This run uses the ASAP7 PDK with modified .lib files. The gates' delay, capacitance and power values were changed, so the results differ from those of the original ASAP7. The other PDK files (.lef, .gds, wire RC) are unchanged.

**config.mk**
```make
export PLATFORM = asap7
export DESIGN_NAME = rr_arb_8_1
export DESIGN_NICKNAME = d
export VERILOG_FILES = /design/src/rtl/arb_pkg.sv /design/src/rtl/rr_pick_8.sv /design/src/rtl/rr_arb_8_1.sv
export SDC_FILE = /design/constraint.sdc
export NUM_CORES = 1
export LEC_CHECK = 0
export ABC_AREA = 1
export BUFFER_PORTS_ARGS = -buffer_cell BUFx4_ASAP7_75t_R
export CAP_MARGIN = 40
export CORE_ASPECT_RATIO = 1.75
export CORE_MARGIN = 1
export CORE_UTILIZATION = 30
export CORNER = TC
export DETAILED_ROUTE_END_ITERATION = 8
export GPL_ROUTABILITY_DRIVEN = 0
export SLEW_MARGIN = 5
export SYNTH_ARGS = -nofsm -noshare
export SYNTH_HDL_FRONTEND = slang
export SYNTH_SLANG_ARGS = --single-unit
export TC_NLDM_LIB_FILES = /design/modified/asap7sc7p5t_AO_RVT_TT_nldm_211120.lib /design/modified/asap7sc7p5t_INVBUF_RVT_TT_nldm_220122.lib /design/modified/asap7sc7p5t_OA_RVT_TT_nldm_211120.lib /design/modified/asap7sc7p5t_SIMPLE_RVT_TT_nldm_211120.lib /design/modified/asap7sc7p5t_SEQ_RVT_TT_nldm_220123.lib
```
**constraint.sdc**
```tcl
# times in ps, capacitances in fF
create_clock -name clk -period 400 [get_ports clk]
set_clock_uncertainty 15 [all_clocks]
set_input_delay 20 -clock clk [delete_from_list [all_inputs] [get_ports clk]]
set_output_delay 20 -clock clk [all_outputs]
set_load 1 [all_outputs]
```
**src/rtl/arb_pkg.sv**
```systemverilog
// Shared definitions for the 8-way round-robin arbiter: FSM states,
// requester count and the default data width.
package arb_pkg;

  localparam int N = 8;
  localparam int DEFAULT_WIDTH = 3;

  typedef enum logic {
    IDLE = 1'b0,
    BUSY = 1'b1
  } state_t;

endpackage

```
**src/rtl/rr_pick_8.sv**
```systemverilog
// Rotating-priority search over 8 requests, starting at ptr and wrapping,
// reporting whether anyone requested and the first index found.
module rr_pick_8
  import arb_pkg::*;
(
  input  logic [7:0] req,
  input  logic [2:0] ptr,
  output logic       any,
  output logic [2:0] idx
);

  // Scan ptr, ptr+1, ... with 3-bit wraparound; the first hit wins.
  always_comb begin
    any = 1'b0;
    idx = 3'd0;
    for (int i = 0; i < N; i++) begin
      logic [2:0] k;
      k = ptr + 3'(i);
      if (!any && req[k]) begin
        any = 1'b1;
        idx = k;
      end
    end
  end

endmodule

```
**src/rtl/rr_arb_8_1.sv**
```systemverilog
// 8-to-1 round-robin arbiter with a registered valid/ready output stage.
// The requester just served drops to lowest priority at the next arbitration.
module rr_arb_8_1
  import arb_pkg::*;
#(
  parameter int WIDTH = DEFAULT_WIDTH
) (
  input  logic             clk,
  input  logic             reset,
  input  logic [7:0]       req,
  input  logic [WIDTH-1:0] d0,
  input  logic [WIDTH-1:0] d1,
  input  logic [WIDTH-1:0] d2,
  input  logic [WIDTH-1:0] d3,
  input  logic [WIDTH-1:0] d4,
  input  logic [WIDTH-1:0] d5,
  input  logic [WIDTH-1:0] d6,
  input  logic [WIDTH-1:0] d7,
  input  logic             ready,
  output logic             valid,
  output logic [WIDTH-1:0] y,
  output logic [2:0]       s,
  output logic [7:0]       gnt
);

  state_t           state, next_state;
  logic [2:0]       ptr, next_ptr;
  logic [2:0]       next_s;
  logic [7:0]       next_gnt;
  logic [WIDTH-1:0] next_y;
  logic             next_valid;

  logic             any;
  logic [2:0]       idx;
  logic [WIDTH-1:0] sel_data;
  logic             arbitrate;

  rr_pick_8 u_pick (
    .req (req),
    .ptr (ptr),
    .any (any),
    .idx (idx)
  );

  always_comb begin
    sel_data = d0;
    case (idx)
      3'd0: sel_data = d0;
      3'd1: sel_data = d1;
      3'd2: sel_data = d2;
      3'd3: sel_data = d3;
      3'd4: sel_data = d4;
      3'd5: sel_data = d5;
      3'd6: sel_data = d6;
      3'd7: sel_data = d7;
      default: sel_data = d0;
    endcase
  end

  // A held word blocks arbitration until it is accepted downstream.
  assign arbitrate = (state == IDLE) || ready;

  always_comb begin
    next_state = state;
    next_ptr   = ptr;
    next_s     = s;
    next_gnt   = gnt;
    next_y     = y;
    next_valid = valid;
    if (arbitrate) begin
      if (any) begin
        next_state = BUSY;
        next_ptr   = idx + 3'd1;
        next_s     = idx;
        next_gnt   = 8'd1 << idx;
        next_y     = sel_data;
        next_valid = 1'b1;
      end else begin
        next_state = IDLE;
        next_gnt   = 8'd0;
        next_valid = 1'b0;
      end
    end
  end

  always_ff @(posedge clk or posedge reset) begin
    if (reset) begin
      state <= IDLE;
      ptr   <= 3'd0;
      s     <= 3'd0;
      gnt   <= 8'd0;
      y     <= '0;
      valid <= 1'b0;
    end else begin
      state <= next_state;
      ptr   <= next_ptr;
      s     <= next_s;
      gnt   <= next_gnt;
      y     <= next_y;
      valid <= next_valid;
    end
  end

endmodule

```
**asap7_excerpts/config.mk**
```make
# Excerpt of asap7/config.mk
# The design's config.mk overrides what is set with ?=.
export DONT_USE_CELLS          = *x1p*_ASAP7* *xp*_ASAP7*
export DONT_USE_CELLS          += SDF* ICG*
export PLACE_DENSITY ?= 0.60
export MIN_ROUTING_LAYER       ?= M2
export MIN_CLK_ROUTING_LAYER   ?= M4
export MAX_ROUTING_LAYER       ?= M7
```
**asap7_excerpts/tech.lef**
```lef
# Excerpt of asap7/lef/asap7_tech_1x_201209.lef
LAYER M1
  TYPE ROUTING ;
  DIRECTION VERTICAL ;
  PITCH 0.036 ;
  WIDTH 0.018 ;
END M1
LAYER M2
  TYPE ROUTING ;
  DIRECTION HORIZONTAL ;
  WIDTH 0.018 ;
  PITCH 0.045 0.036 ;
END M2
LAYER M3
  TYPE ROUTING ;
  DIRECTION VERTICAL ;
  PITCH 0.036 ;
  WIDTH 0.018 ;
END M3
LAYER M4
  TYPE ROUTING ;
  DIRECTION HORIZONTAL ;
  PITCH 0.048 ;
  WIDTH 0.024 ;
END M4
LAYER M5
  TYPE ROUTING ;
  DIRECTION VERTICAL ;
  PITCH 0.048 ;
  WIDTH 0.024 ;
END M5
LAYER M6
  TYPE ROUTING ;
  DIRECTION HORIZONTAL ;
  PITCH 0.064 ;
  WIDTH 0.032 ;
END M6
LAYER M7
  TYPE ROUTING ;
  DIRECTION VERTICAL ;
  PITCH 0.064 ;
  WIDTH 0.032 ;
  TYPE ROUTING ;
  DIRECTION VERTICAL ;
END M7
# Excerpt of asap7/lef/asap7sc7p5t_28_R_1x_220121a.lef
SITE asap7sc7p5t
  CLASS CORE ;
  SIZE 0.054 BY 0.270 ;
END asap7sc7p5t
```
**asap7_excerpts/setRC.tcl**
```tcl
# Excerpt of asap7/setRC.tcl
# kohm/um and fF/um, for estimates until the routed wires are extracted.
set_layer_rc -layer M2 -resistance 4.62311E-02 -capacitance 1.84542E-01
set_layer_rc -layer M3 -resistance 3.63251E-02 -capacitance 1.53955E-01
set_layer_rc -layer M4 -resistance 2.03083E-02 -capacitance 1.89434E-01
set_layer_rc -layer M5 -resistance 1.93005E-02 -capacitance 1.71593E-01
set_layer_rc -layer M6 -resistance 1.18619E-02 -capacitance 1.76146E-01
set_layer_rc -layer M7 -resistance 1.25311E-02 -capacitance 1.47030E-01
set_wire_rc -signal -resistance 3.23151E-02 -capacitance 1.73323E-01
set_wire_rc -clock -resistance 5.13971E-02 -capacitance 1.44549E-01
```
**asap7_excerpts/modified/cells.lib**
```liberty
/* modified .lib: these are not the original PDK's values */
/* Excerpt of the modified library that the flow read. It holds, for a selection of cell families,
   the type with the most instances after synthesis. Some cells of the worst setup path after
   synthesis are included. Some of that path's arcs have their delay table, with only the index
   points near the path's slews and loads. Of an arc's conditions, only those that set its delay on
   the path are kept. Further tables are examples, with their first few index points only. Units and
   nominal conditions, the same in each file, are given once. Other cells, attributes and tables are
   omitted. */
/* /design/modified/asap7sc7p5t_AO_RVT_TT_nldm_211120.lib (modified) */
library (asap7sc7p5t_AO_RVT_TT_nldm_211120) {
  delay_model : table_lookup;
  capacitive_load_unit (1,ff);
  leakage_power_unit : "1pW";
  time_unit : "1ps";
  voltage_unit : "1V";
  input_threshold_pct_fall : 50;
  input_threshold_pct_rise : 50;
  nom_voltage : 0.7;
  output_threshold_pct_fall : 50;
  output_threshold_pct_rise : 50;
  slew_lower_threshold_pct_fall : 10;
  slew_lower_threshold_pct_rise : 10;
  slew_upper_threshold_pct_fall : 90;
  slew_upper_threshold_pct_rise : 90;
  lu_table_template (delay_template_7x7_x1) {
    variable_1 : input_net_transition;
    variable_2 : total_output_net_capacitance;
  }
  cell (AO21x1_ASAP7_75t_R) {
    area : 0.08748;
    leakage_power () {
      value : 84.9331;
    }
    pin (Y) {
      direction : output;
      function : "(A1 * A2) + (B)";
      timing () {
        related_pin : "A1";
        timing_sense : positive_unate;
        timing_type : combinational;
        cell_rise (delay_template_7x7_x1) {
          index_1 ("5, 10, 20");
          index_2 ("0.72, 1.44, 2.88");
          values ( \
            "14.8091, 17.7157, 22.9974", \
            "15.7931, 18.6983, 23.9752", \
            "17.6006, 20.5089, 25.7965" \
          );
        }
      }
    }
    pin (A1) {
      direction : input;
      capacitance : 0.594947;
    }
    pin (A2) {
      direction : input;
      capacitance : 0.609921;
    }
    pin (B) {
      direction : input;
      capacitance : 0.610689;
    }
  }
}
/* /design/modified/asap7sc7p5t_INVBUF_RVT_TT_nldm_220122.lib (modified) */
library (asap7sc7p5t_INVBUF_RVT_TT_nldm_211120) {
  lu_table_template (delay_template_7x7_x1) {
    variable_1 : input_net_transition;
    variable_2 : total_output_net_capacitance;
  }
  cell (BUFx3_ASAP7_75t_R) {
    area : 0.08748;
    pin (Y) {
      direction : output;
      function : "A";
      timing () {
        related_pin : "A";
        timing_sense : positive_unate;
        timing_type : combinational;
        cell_fall (delay_template_7x7_x1) {
          index_1 ("20, 40, 80");
          index_2 ("2.88, 5.76");
          values ( \
            "14.2995, 16.504", \
            "18.029, 20.3066", \
            "23.1915, 25.6019" \
          );
        }
      }
    }
    pin (A) {
      direction : input;
      capacitance : 0.711437;
    }
  }
  cell (BUFx6f_ASAP7_75t_R) {
    area : 0.1458;
    leakage_power () {
      value : 401.087;
    }
    pin (Y) {
      direction : output;
      function : "A";
    }
    pin (A) {
      direction : input;
      capacitance : 1.35924;
    }
  }
  cell (INVx1_ASAP7_75t_R) {
    area : 0.04374;
    leakage_power () {
      value : 51.1588;
    }
    pin (Y) {
      direction : output;
      function : "!A";
      timing () {
        related_pin : "A";
        timing_sense : negative_unate;
        timing_type : combinational;
        cell_rise (delay_template_7x7_x1) {
          index_1 ("5, 10, 20");
          index_2 ("0.72, 1.44");
          values ( \
            "4.62779, 6.59364", \
            "5.82857, 7.78265", \
            "7.76744, 10.23" \
          );
        }
      }
    }
    pin (A) {
      direction : input;
      capacitance : 0.650924;
    }
  }
}
/* /design/modified/asap7sc7p5t_OA_RVT_TT_nldm_211120.lib (modified) */
library (asap7sc7p5t_OA_RVT_TT_nldm_211120) {
  lu_table_template (delay_template_7x7_x1) {
    variable_1 : input_net_transition;
    variable_2 : total_output_net_capacitance;
  }
  power_lut_template (power_template_7x7_x1) {
    variable_1 : input_transition_time;
    variable_2 : total_output_net_capacitance;
  }
  cell (OAI21x1_ASAP7_75t_R) {
    area : 0.11664;
    leakage_power () {
      value : 140.085;
    }
    pin (Y) {
      direction : output;
      function : "(!A1 * !A2) + (!B)";
      timing () {
        related_pin : "B";
        timing_sense : negative_unate;
        timing_type : combinational;
        when : "(!A1 * A2)";
        cell_rise (delay_template_7x7_x1) {
          index_1 ("10, 20");
          index_2 ("0.72, 1.44, 2.88, 5.76");
          values ( \
            "4.71357, 5.71973, 7.52754, 11.1451", \
            "6.23745, 7.61143, 9.85075, 13.4787" \
          );
        }
      }
      internal_power () {
        related_pin : "B";
        when : "(!A1 * A2)";
        rise_power (power_template_7x7_x1) {
          index_1 ("5, 10, 20");
          index_2 ("0.72, 1.44");
          values ( \
            "0.292414, 0.295554", \
            "0.283896, 0.289584", \
            "0.280195, 0.281857" \
          );
        }
      }
    }
    pin (A1) {
      direction : input;
      capacitance : 1.1124;
    }
    pin (A2) {
      direction : input;
      capacitance : 0.952497;
    }
    pin (B) {
      direction : input;
      capacitance : 1.25069;
    }
  }
}
/* /design/modified/asap7sc7p5t_SIMPLE_RVT_TT_nldm_211120.lib (modified) */
library (asap7sc7p5t_SIMPLE_RVT_TT_nldm_211120) {
  lu_table_template (delay_template_7x7_x1) {
    variable_1 : input_net_transition;
    variable_2 : total_output_net_capacitance;
  }
  power_lut_template (power_template_7x7_x1) {
    variable_1 : input_transition_time;
    variable_2 : total_output_net_capacitance;
  }
  cell (AND2x2_ASAP7_75t_R) {
    area : 0.08748;
    pin (Y) {
      direction : output;
      function : "(A * B)";
      timing () {
        related_pin : "B";
        timing_sense : positive_unate;
        timing_type : combinational;
        cell_fall (delay_template_7x7_x1) {
          index_1 ("5, 10, 20");
          index_2 ("1.44, 2.88");
          values ( \
            "10.8343, 12.5982", \
            "11.7978, 13.5714", \
            "13.8923, 15.6544" \
          );
        }
      }
    }
    pin (A) {
      direction : input;
      capacitance : 0.43016;
    }
    pin (B) {
      direction : input;
      capacitance : 0.468427;
    }
  }
  cell (AND3x1_ASAP7_75t_R) {
    area : 0.08748;
    leakage_power () {
      value : 69.5244;
    }
    pin (Y) {
      direction : output;
      function : "(A * B * C)";
    }
    pin (A) {
      direction : input;
      capacitance : 0.524882;
    }
    pin (B) {
      direction : input;
      capacitance : 0.492183;
    }
    pin (C) {
      direction : input;
      capacitance : 0.491538;
    }
  }
  cell (NAND2x1_ASAP7_75t_R) {
    area : 0.08748;
    leakage_power () {
      value : 62.0401;
    }
    pin (Y) {
      direction : output;
      function : "(!A) + (!B)";
      timing () {
        related_pin : "A";
        timing_sense : negative_unate;
        timing_type : combinational;
        cell_rise (delay_template_7x7_x1) {
          index_1 ("5, 10");
          index_2 ("0.72, 1.44, 2.88");
          values ( \
            "8.92431, 11.4735, 16.4456", \
            "10.3995, 13.0324, 17.9879" \
          );
        }
      }
    }
    pin (A) {
      direction : input;
      capacitance : 0.910968;
    }
    pin (B) {
      direction : input;
      capacitance : 0.911105;
    }
  }
  cell (NOR2x1_ASAP7_75t_R) {
    area : 0.08748;
    leakage_power () {
      value : 66.4709;
    }
    pin (Y) {
      direction : output;
      function : "(!A * !B)";
      internal_power () {
        related_pin : "B";
        rise_power (power_template_7x7_x1) {
          index_1 ("5, 10");
          index_2 ("0.72, 1.44, 2.88");
          values ( \
            "0.157376, 0.16046, 0.162676", \
            "0.152386, 0.157132, 0.158449" \
          );
        }
      }
    }
    pin (A) {
      direction : input;
      capacitance : 0.961306;
    }
    pin (B) {
      direction : input;
      capacitance : 0.976493;
    }
  }
  cell (NOR3x2_ASAP7_75t_R) {
    area : 0.2916;
    pin (Y) {
      direction : output;
      function : "(!A * !B * !C)";
      timing () {
        related_pin : "C";
        timing_sense : negative_unate;
        timing_type : combinational;
        cell_rise (delay_template_7x7_x1) {
          index_1 ("10, 20, 40");
          index_2 ("1.44, 2.88");
          values ( \
            "8.08872, 9.81943", \
            "9.43853, 11.2306", \
            "11.2301, 13.259" \
          );
        }
      }
    }
    pin (A) {
      direction : input;
      capacitance : 2.55634;
    }
    pin (B) {
      direction : input;
      capacitance : 2.49997;
    }
    pin (C) {
      direction : input;
      capacitance : 2.30619;
    }
  }
  cell (OR3x1_ASAP7_75t_R) {
    area : 0.08748;
    leakage_power () {
      value : 95.8229;
    }
    pin (Y) {
      direction : output;
      function : "(A) + (B) + (C)";
      timing () {
        related_pin : "A";
        timing_sense : positive_unate;
        timing_type : combinational;
        cell_fall (delay_template_7x7_x1) {
          index_1 ("5, 10");
          index_2 ("0.72, 1.44");
          values ( \
            "24.716, 28.1668", \
            "25.7142, 29.166" \
          );
        }
      }
    }
    pin (A) {
      direction : input;
      capacitance : 0.514613;
    }
    pin (B) {
      direction : input;
      capacitance : 0.481164;
    }
    pin (C) {
      direction : input;
      capacitance : 0.481413;
    }
  }
  cell (TIEHIx1_ASAP7_75t_R) {
    area : 0.04374;
    leakage_power () {
      value : 0.552405;
    }
    pin (H) {
      direction : output;
      function : "1";
    }
  }
  cell (XOR2x1_ASAP7_75t_R) {
    area : 0.17496;
    leakage_power () {
      value : 255.278;
    }
    pin (Y) {
      direction : output;
      function : "(A * !B) + (!A * B)";
    }
    pin (A) {
      direction : input;
      capacitance : 1.20001;
    }
    pin (B) {
      direction : input;
      capacitance : 1.20284;
    }
  }
  cell (XOR2x2_ASAP7_75t_R) {
    area : 0.16038;
    pin (Y) {
      direction : output;
      function : "(A * !B) + (!A * B)";
      timing () {
        related_pin : "A";
        timing_sense : positive_unate;
        timing_type : combinational;
        when : "!B";
        cell_fall (delay_template_7x7_x1) {
          index_1 ("10, 20, 40");
          index_2 ("2.88, 5.76");
          values ( \
            "25.8858, 30.7912", \
            "28.5317, 33.4382", \
            "33.9503, 38.8696" \
          );
        }
      }
    }
    pin (A) {
      direction : input;
      capacitance : 0.727461;
    }
    pin (B) {
      direction : input;
      capacitance : 0.767904;
    }
  }
}
/* /design/modified/asap7sc7p5t_SEQ_RVT_TT_nldm_220123.lib (modified) */
library (asap7sc7p5t_SEQ_RVT_TT_nldm_220123) {
  lu_table_template (delay_template_7x7) {
    variable_1 : input_net_transition;
    variable_2 : total_output_net_capacitance;
  }
  power_lut_template (passive_power_template_7x1) {
    variable_1 : input_transition_time;
  }
  cell (DFFASRHQNx1_ASAP7_75t_R) {
    area : 0.37908;
    leakage_power () {
      value : 167.362;
    }
    pin (QN) {
      direction : output;
      function : "IQN";
      timing () {
        related_pin : "CLK";
        timing_sense : non_unate;
        timing_type : rising_edge;
        cell_fall (delay_template_7x7) {
          index_1 ("5, 10");
          index_2 ("2.88, 5.76");
          values ( \
            "50.4121, 60.484", \
            "51.7091, 61.7809" \
          );
        }
      }
    }
    pin (CLK) {
      direction : input;
      capacitance : 0.495302;
      internal_power () {
        when : "(!D * !RESETN * !SETN * !QN)";
        rise_power (passive_power_template_7x1) {
          index_1 ("5, 10");
          values ( \
            "0.256333, 0.253544" \
          );
        }
      }
    }
    pin (D) {
      direction : input;
      capacitance : 0.600997;
    }
    pin (RESETN) {
      direction : input;
      capacitance : 0.791575;
    }
    pin (SETN) {
      direction : input;
      capacitance : 1.15501;
    }
    ff (IQN,IQNN) {
      clear : "!SETN";
      clocked_on : "CLK";
      next_state : "!D";
      preset : "!RESETN";
    }
  }
}
```
The following results are with the modified .lib, not the original.
# The excerpt's cells in the synthesized netlist
# synth_cell_usage
cell	count	area_um2
NOR2x1	63	5.511
INVx1	46	2.012
OAI21x1	30	3.499
AND3x1	19	1.662
DFFASRHQNx1	18	6.823
NAND2x1	18	1.575
AO21x1	14	1.225
AND2x2	11	0.962
NOR3x2	3	0.875
BUFx6f	3	0.437
BUFx3	3	0.262
XOR2x1	2	0.350
XOR2x2	1	0.160
OR3x1	1	0.087
TIEHIx1	1	0.044
other types (17)	58	7.319
total	291	32.805

# Slew, load and delay along the worst setup path after synthesis
# No wires, ideal clock.
# synth_path_start
path_kind	register to register
launch_clk_at_ps	0.0
# synth_arcs
cell	arc	edge_in_out	input_transition_ps	fanout	load_cap_fF	cell_delay_ps	out_arrival_ps
DFFASRHQNx1	CLK to QN	rise to fall	0.0	5	4.69	55.4	55.4
BUFx6f	A to Y	fall to fall	37.2	10	11.25	19.1	74.6
XOR2x2	A to Y	fall to fall	10.7	5	4.84	29.4	104.0
OAI21x1	B to Y	fall to rise	19.2	2	1.83	8.1	112.0
OAI21x1	B to Y	rise to fall	14.9	4	5.10	14.9	127.0
NOR3x2	C to Y	fall to rise	22.8	4	2.49	11.0	138.0
AND4x1	A to Y	rise to rise	11.7	1	0.71	15.9	153.9
BUFx3	A to Y	rise to rise	8.3	7	4.73	12.8	166.7
AND4x1	A to Y	rise to rise	10.7	2	2.29	20.5	187.2
NOR3x1	B to Y	rise to fall	16.0	4	3.85	14.6	201.8
BUFx3	A to Y	fall to fall	21.3	10	4.97	16.1	218.0
AND2x2	B to Y	fall to fall	9.4	3	1.54	11.8	229.8
OR3x1	A to Y	fall to fall	6.0	1	1.25	27.4	257.2
OAI21x1	B to Y	fall to rise	15.0	1	0.60	5.3	262.5
# synth_path_end
t_arrival_ps	262.5
required_time_ps	370.1
setup_slack_ps	107.6

The following results are with the modified .lib, not the original.
==> impl_metrics.tcl <==
set metrics [dict create \
    final_max_slew_viol_count 0 \
    ys_types 32 \
    yosysWarnings 1 \
    crit_type "flop to flop" \
    port_buffers 49 \
    tritoncts "done" \
    crit_required_ps 402 \
    drc 0 \
    r2r_end "y[1]" \
    ys_seq_area_share_pct 20.8 \
    grtUsageTotal_pct 5.78 \
    drt_iter0_markers 32 \
    ios 50 \
    status "finished clean" \
    clk_pin_slew_ps 14 \
    clk_latency_ps 30 \
    tns_ps 0 \
    synth-simple-area-share_pct 47.5 \
    timing.critical_path.to "y[1]" \
    seqCellArea_um2 6.82 \
    ys_ff_latch 18 \
    synthXorXnorAreaFrac_pct 2.04 \
    drive_above_1_share_pct 26.5 \
    drt-pass1-iter-count 2 \
    grt_pass1_wl_um 1170 \
    cts.sinks 18 \
    grt_start_max_net_pins 19 \
    crit_arrival_ps 363 \
    drt-total-wl_um 720 \
    synthesis.area_um2 32.8 \
    r2r_slack_ps 39 \
    hold_buffers 0 \
    routed_via_density 5.52 \
    period_minus_slack_ps 361 \
    synth_area_leaders "DFFASRHQNx1, NOR2x1, OAI21x1" \
    dieArea_um2 157 \
    critPathLaunch "ptr[0]" \
    fill_cells 562 \
    finalCritPeriodShare_pct 90.1 \
    routedWlPerCell_um 1.58 \
    cts_buffers 3 \
    initial_utilization_pct 31.0 \
    synth_compound_area_share_pct 18.7 \
    syn_area_per_cell_um2 0.113 \
    postCtsSetupBuffers 0 \
    rr_startpoint "ptr[0]" \
    yosysTopAreaCell "DFFASRHQNx1" \
    via_count 2513 \
    cts_root_buf "BUFx4" \
    fmax_mhz 2770 \
    startpoint_type "flop" \
    hold_viol_final 0 \
    relSlewSlack_pct 64.8 \
    n_antenna_cell 0 \
    area_growth_syn_to_layout_pct 25.3 \
    core-area_um2 106 \
    die_w_um 9.90 \
    reg2regPathDepth 16 \
    multi_input_area_um2 22.4 \
    rows 50 \
    drv_cap 0 \
    worst_slew_pin_slew_ps 113 \
    grt-ovfl-total 0 \
    endpoint_kind "flop" \
    synth_fa_ha_area_share_pct 0 \
    netlist_instances 291 \
    rsz0062_at_grt "false" \
    final-setup-viol-count 0 \
    synth.top_cell.area_share_pct 20.8 \
    cts_resized 0 \
    htreeDepth 1 \
    path_max_fanout 13 \
    cts_buffer_depth 2 \
    hp-class "input pin to flop" \
    detail-route-antenna-nets 0 \
    dieHeight_um 15.8 \
    first_global_vias 2598 \
    dp_hpwl_um 621 \
    synth_comb_area_leader "simple AND/OR/NAND/NOR gates" \
    nNetsFinal 391 \
]
==> cell usage after synthesis (all sizes together) <==
library cell	number
NOR3	17
DFFASRHQN	18
INV	52
OAI21	30
AND4	13
NAND3	1
NOR2	70
XOR2	3
NAND2	19
AOI221	1
XNOR2	1
TIEHI	1
BUF	9
AO32	1
AOI21	2
OR3	1
OA21	7
AO21	14
AND3	19
OAI22	1
AND2	11
==> worst min-delay path by stage <==
stage | endpoint | slack [ps] | start | cells after the start
after floorplan | gnt[0] | 17 | reset | 1
after CTS | y[1] | 2 | d0[1] | 4
after global routing | y[0] | 4 | d0[0] | 4
final | y[0] | 2 | d0[0] | 4
after global placement | gnt[2] | 34 | gnt[2] | 2
after detailed placement | gnt[4] | 34 | gnt[4] | 2
==> worst max-delay path: stages (launching register included) <==
cell and delay [ps]:
DFFASRHQNx1 79, BUFx3 29, AND2x2 15, NOR2x1 9, NOR2x1 10, OAI21x1 9, NAND2x1 14, INVx1 11
AND4x1 30, AND4x1 24, NOR3x1 26, NOR2x2 19, AND3x1 17, NOR2x1 6, NAND2x1 11, NOR2x1 8
OAI21x1 7
==> placed cells by master, fill, tap and decap left out <==
master	netlist	layout
NOR3x1	14	14
AO32x1	1	1
NAND3x1	1	1
NAND2x1	18	18
AND2x2	11	11
AND3x1	19	19
INVx3	1	1
OAI21x1	30	30
AND4x2	1	1
INVx4	2	2
NOR2x2	7	7
INVx2	3	3
AO21x1	14	14
NAND2x2	1	1
OR3x1	1	1
NOR3x2	3	3
BUFx4	0	52
OAI22x1	1	1
XNOR2x2	1	1
OA21x2	7	7
BUFx8	0	1
XOR2x2	1	1
XOR2x1	2	2
INVx1	46	46
AND4x1	12	12
TIEHIx1	1	18
DFFASRHQNx1	18	18
NOR2x1	63	63
AOI221x1	1	1
AOI21x1	2	2
BUFx3	3	3
==> state kept, by name, summed over array words and instances (netlist names) <==
name   count
ptr        3
y          3
state      1
gnt        8
s          3
==> per-layer routing <==
layer,global-route usage (%),vias to the layer above,routed length [um]
M2,9.76,1319,212
M3,14.8,117,428
M6,0,0,0
M7,0,-,0
M4,0.985,37,35
M5,1.97,0,42
M1,-,1040,-
==> cells by family after synthesis <==
logic type,Yosys count
DFF,18
and+or+nand+nor,151
xor gates and xnor gates,4
AOI/OAI and AO/OA,56
buffers and inverters,61
other,1
==> stage by stage <==
step / instance area (um^2) / std cells / setup slack (ps) / utilization, % / hold slack [ps]
CTS: 41.1 / 455 / 43.5 / 38.9 / 2.44
detailed placement: 40.6 / 451 / 46.5 / 38.4 / 34.1
global placement: 40.6 / 451 / 50.4 / 38.4 / 34.3
floorplan: 33.5 / 308 / 108 / - / 16.9
finish: 41.1 / 455 / 39.4 / 38.9 / 2.04
global route: 41.1 / 455 / 24.8 / 38.9 / 3.72
==> layout make-up <==
cell class	count	area share [%]
Clock buffer	4	1.17
Inverter	52	5.92
Multi-Input combinational cell	211	54.5
Sequential cell	18	16.6
Tap cell	100	7.09
Tie cell	18	1.92
Timing Repair Buffer	52	12.8
Power is left out: the tool's default activity adds up to more than one toggle a clock period on the data nets, which glitch-free logic cannot reach.
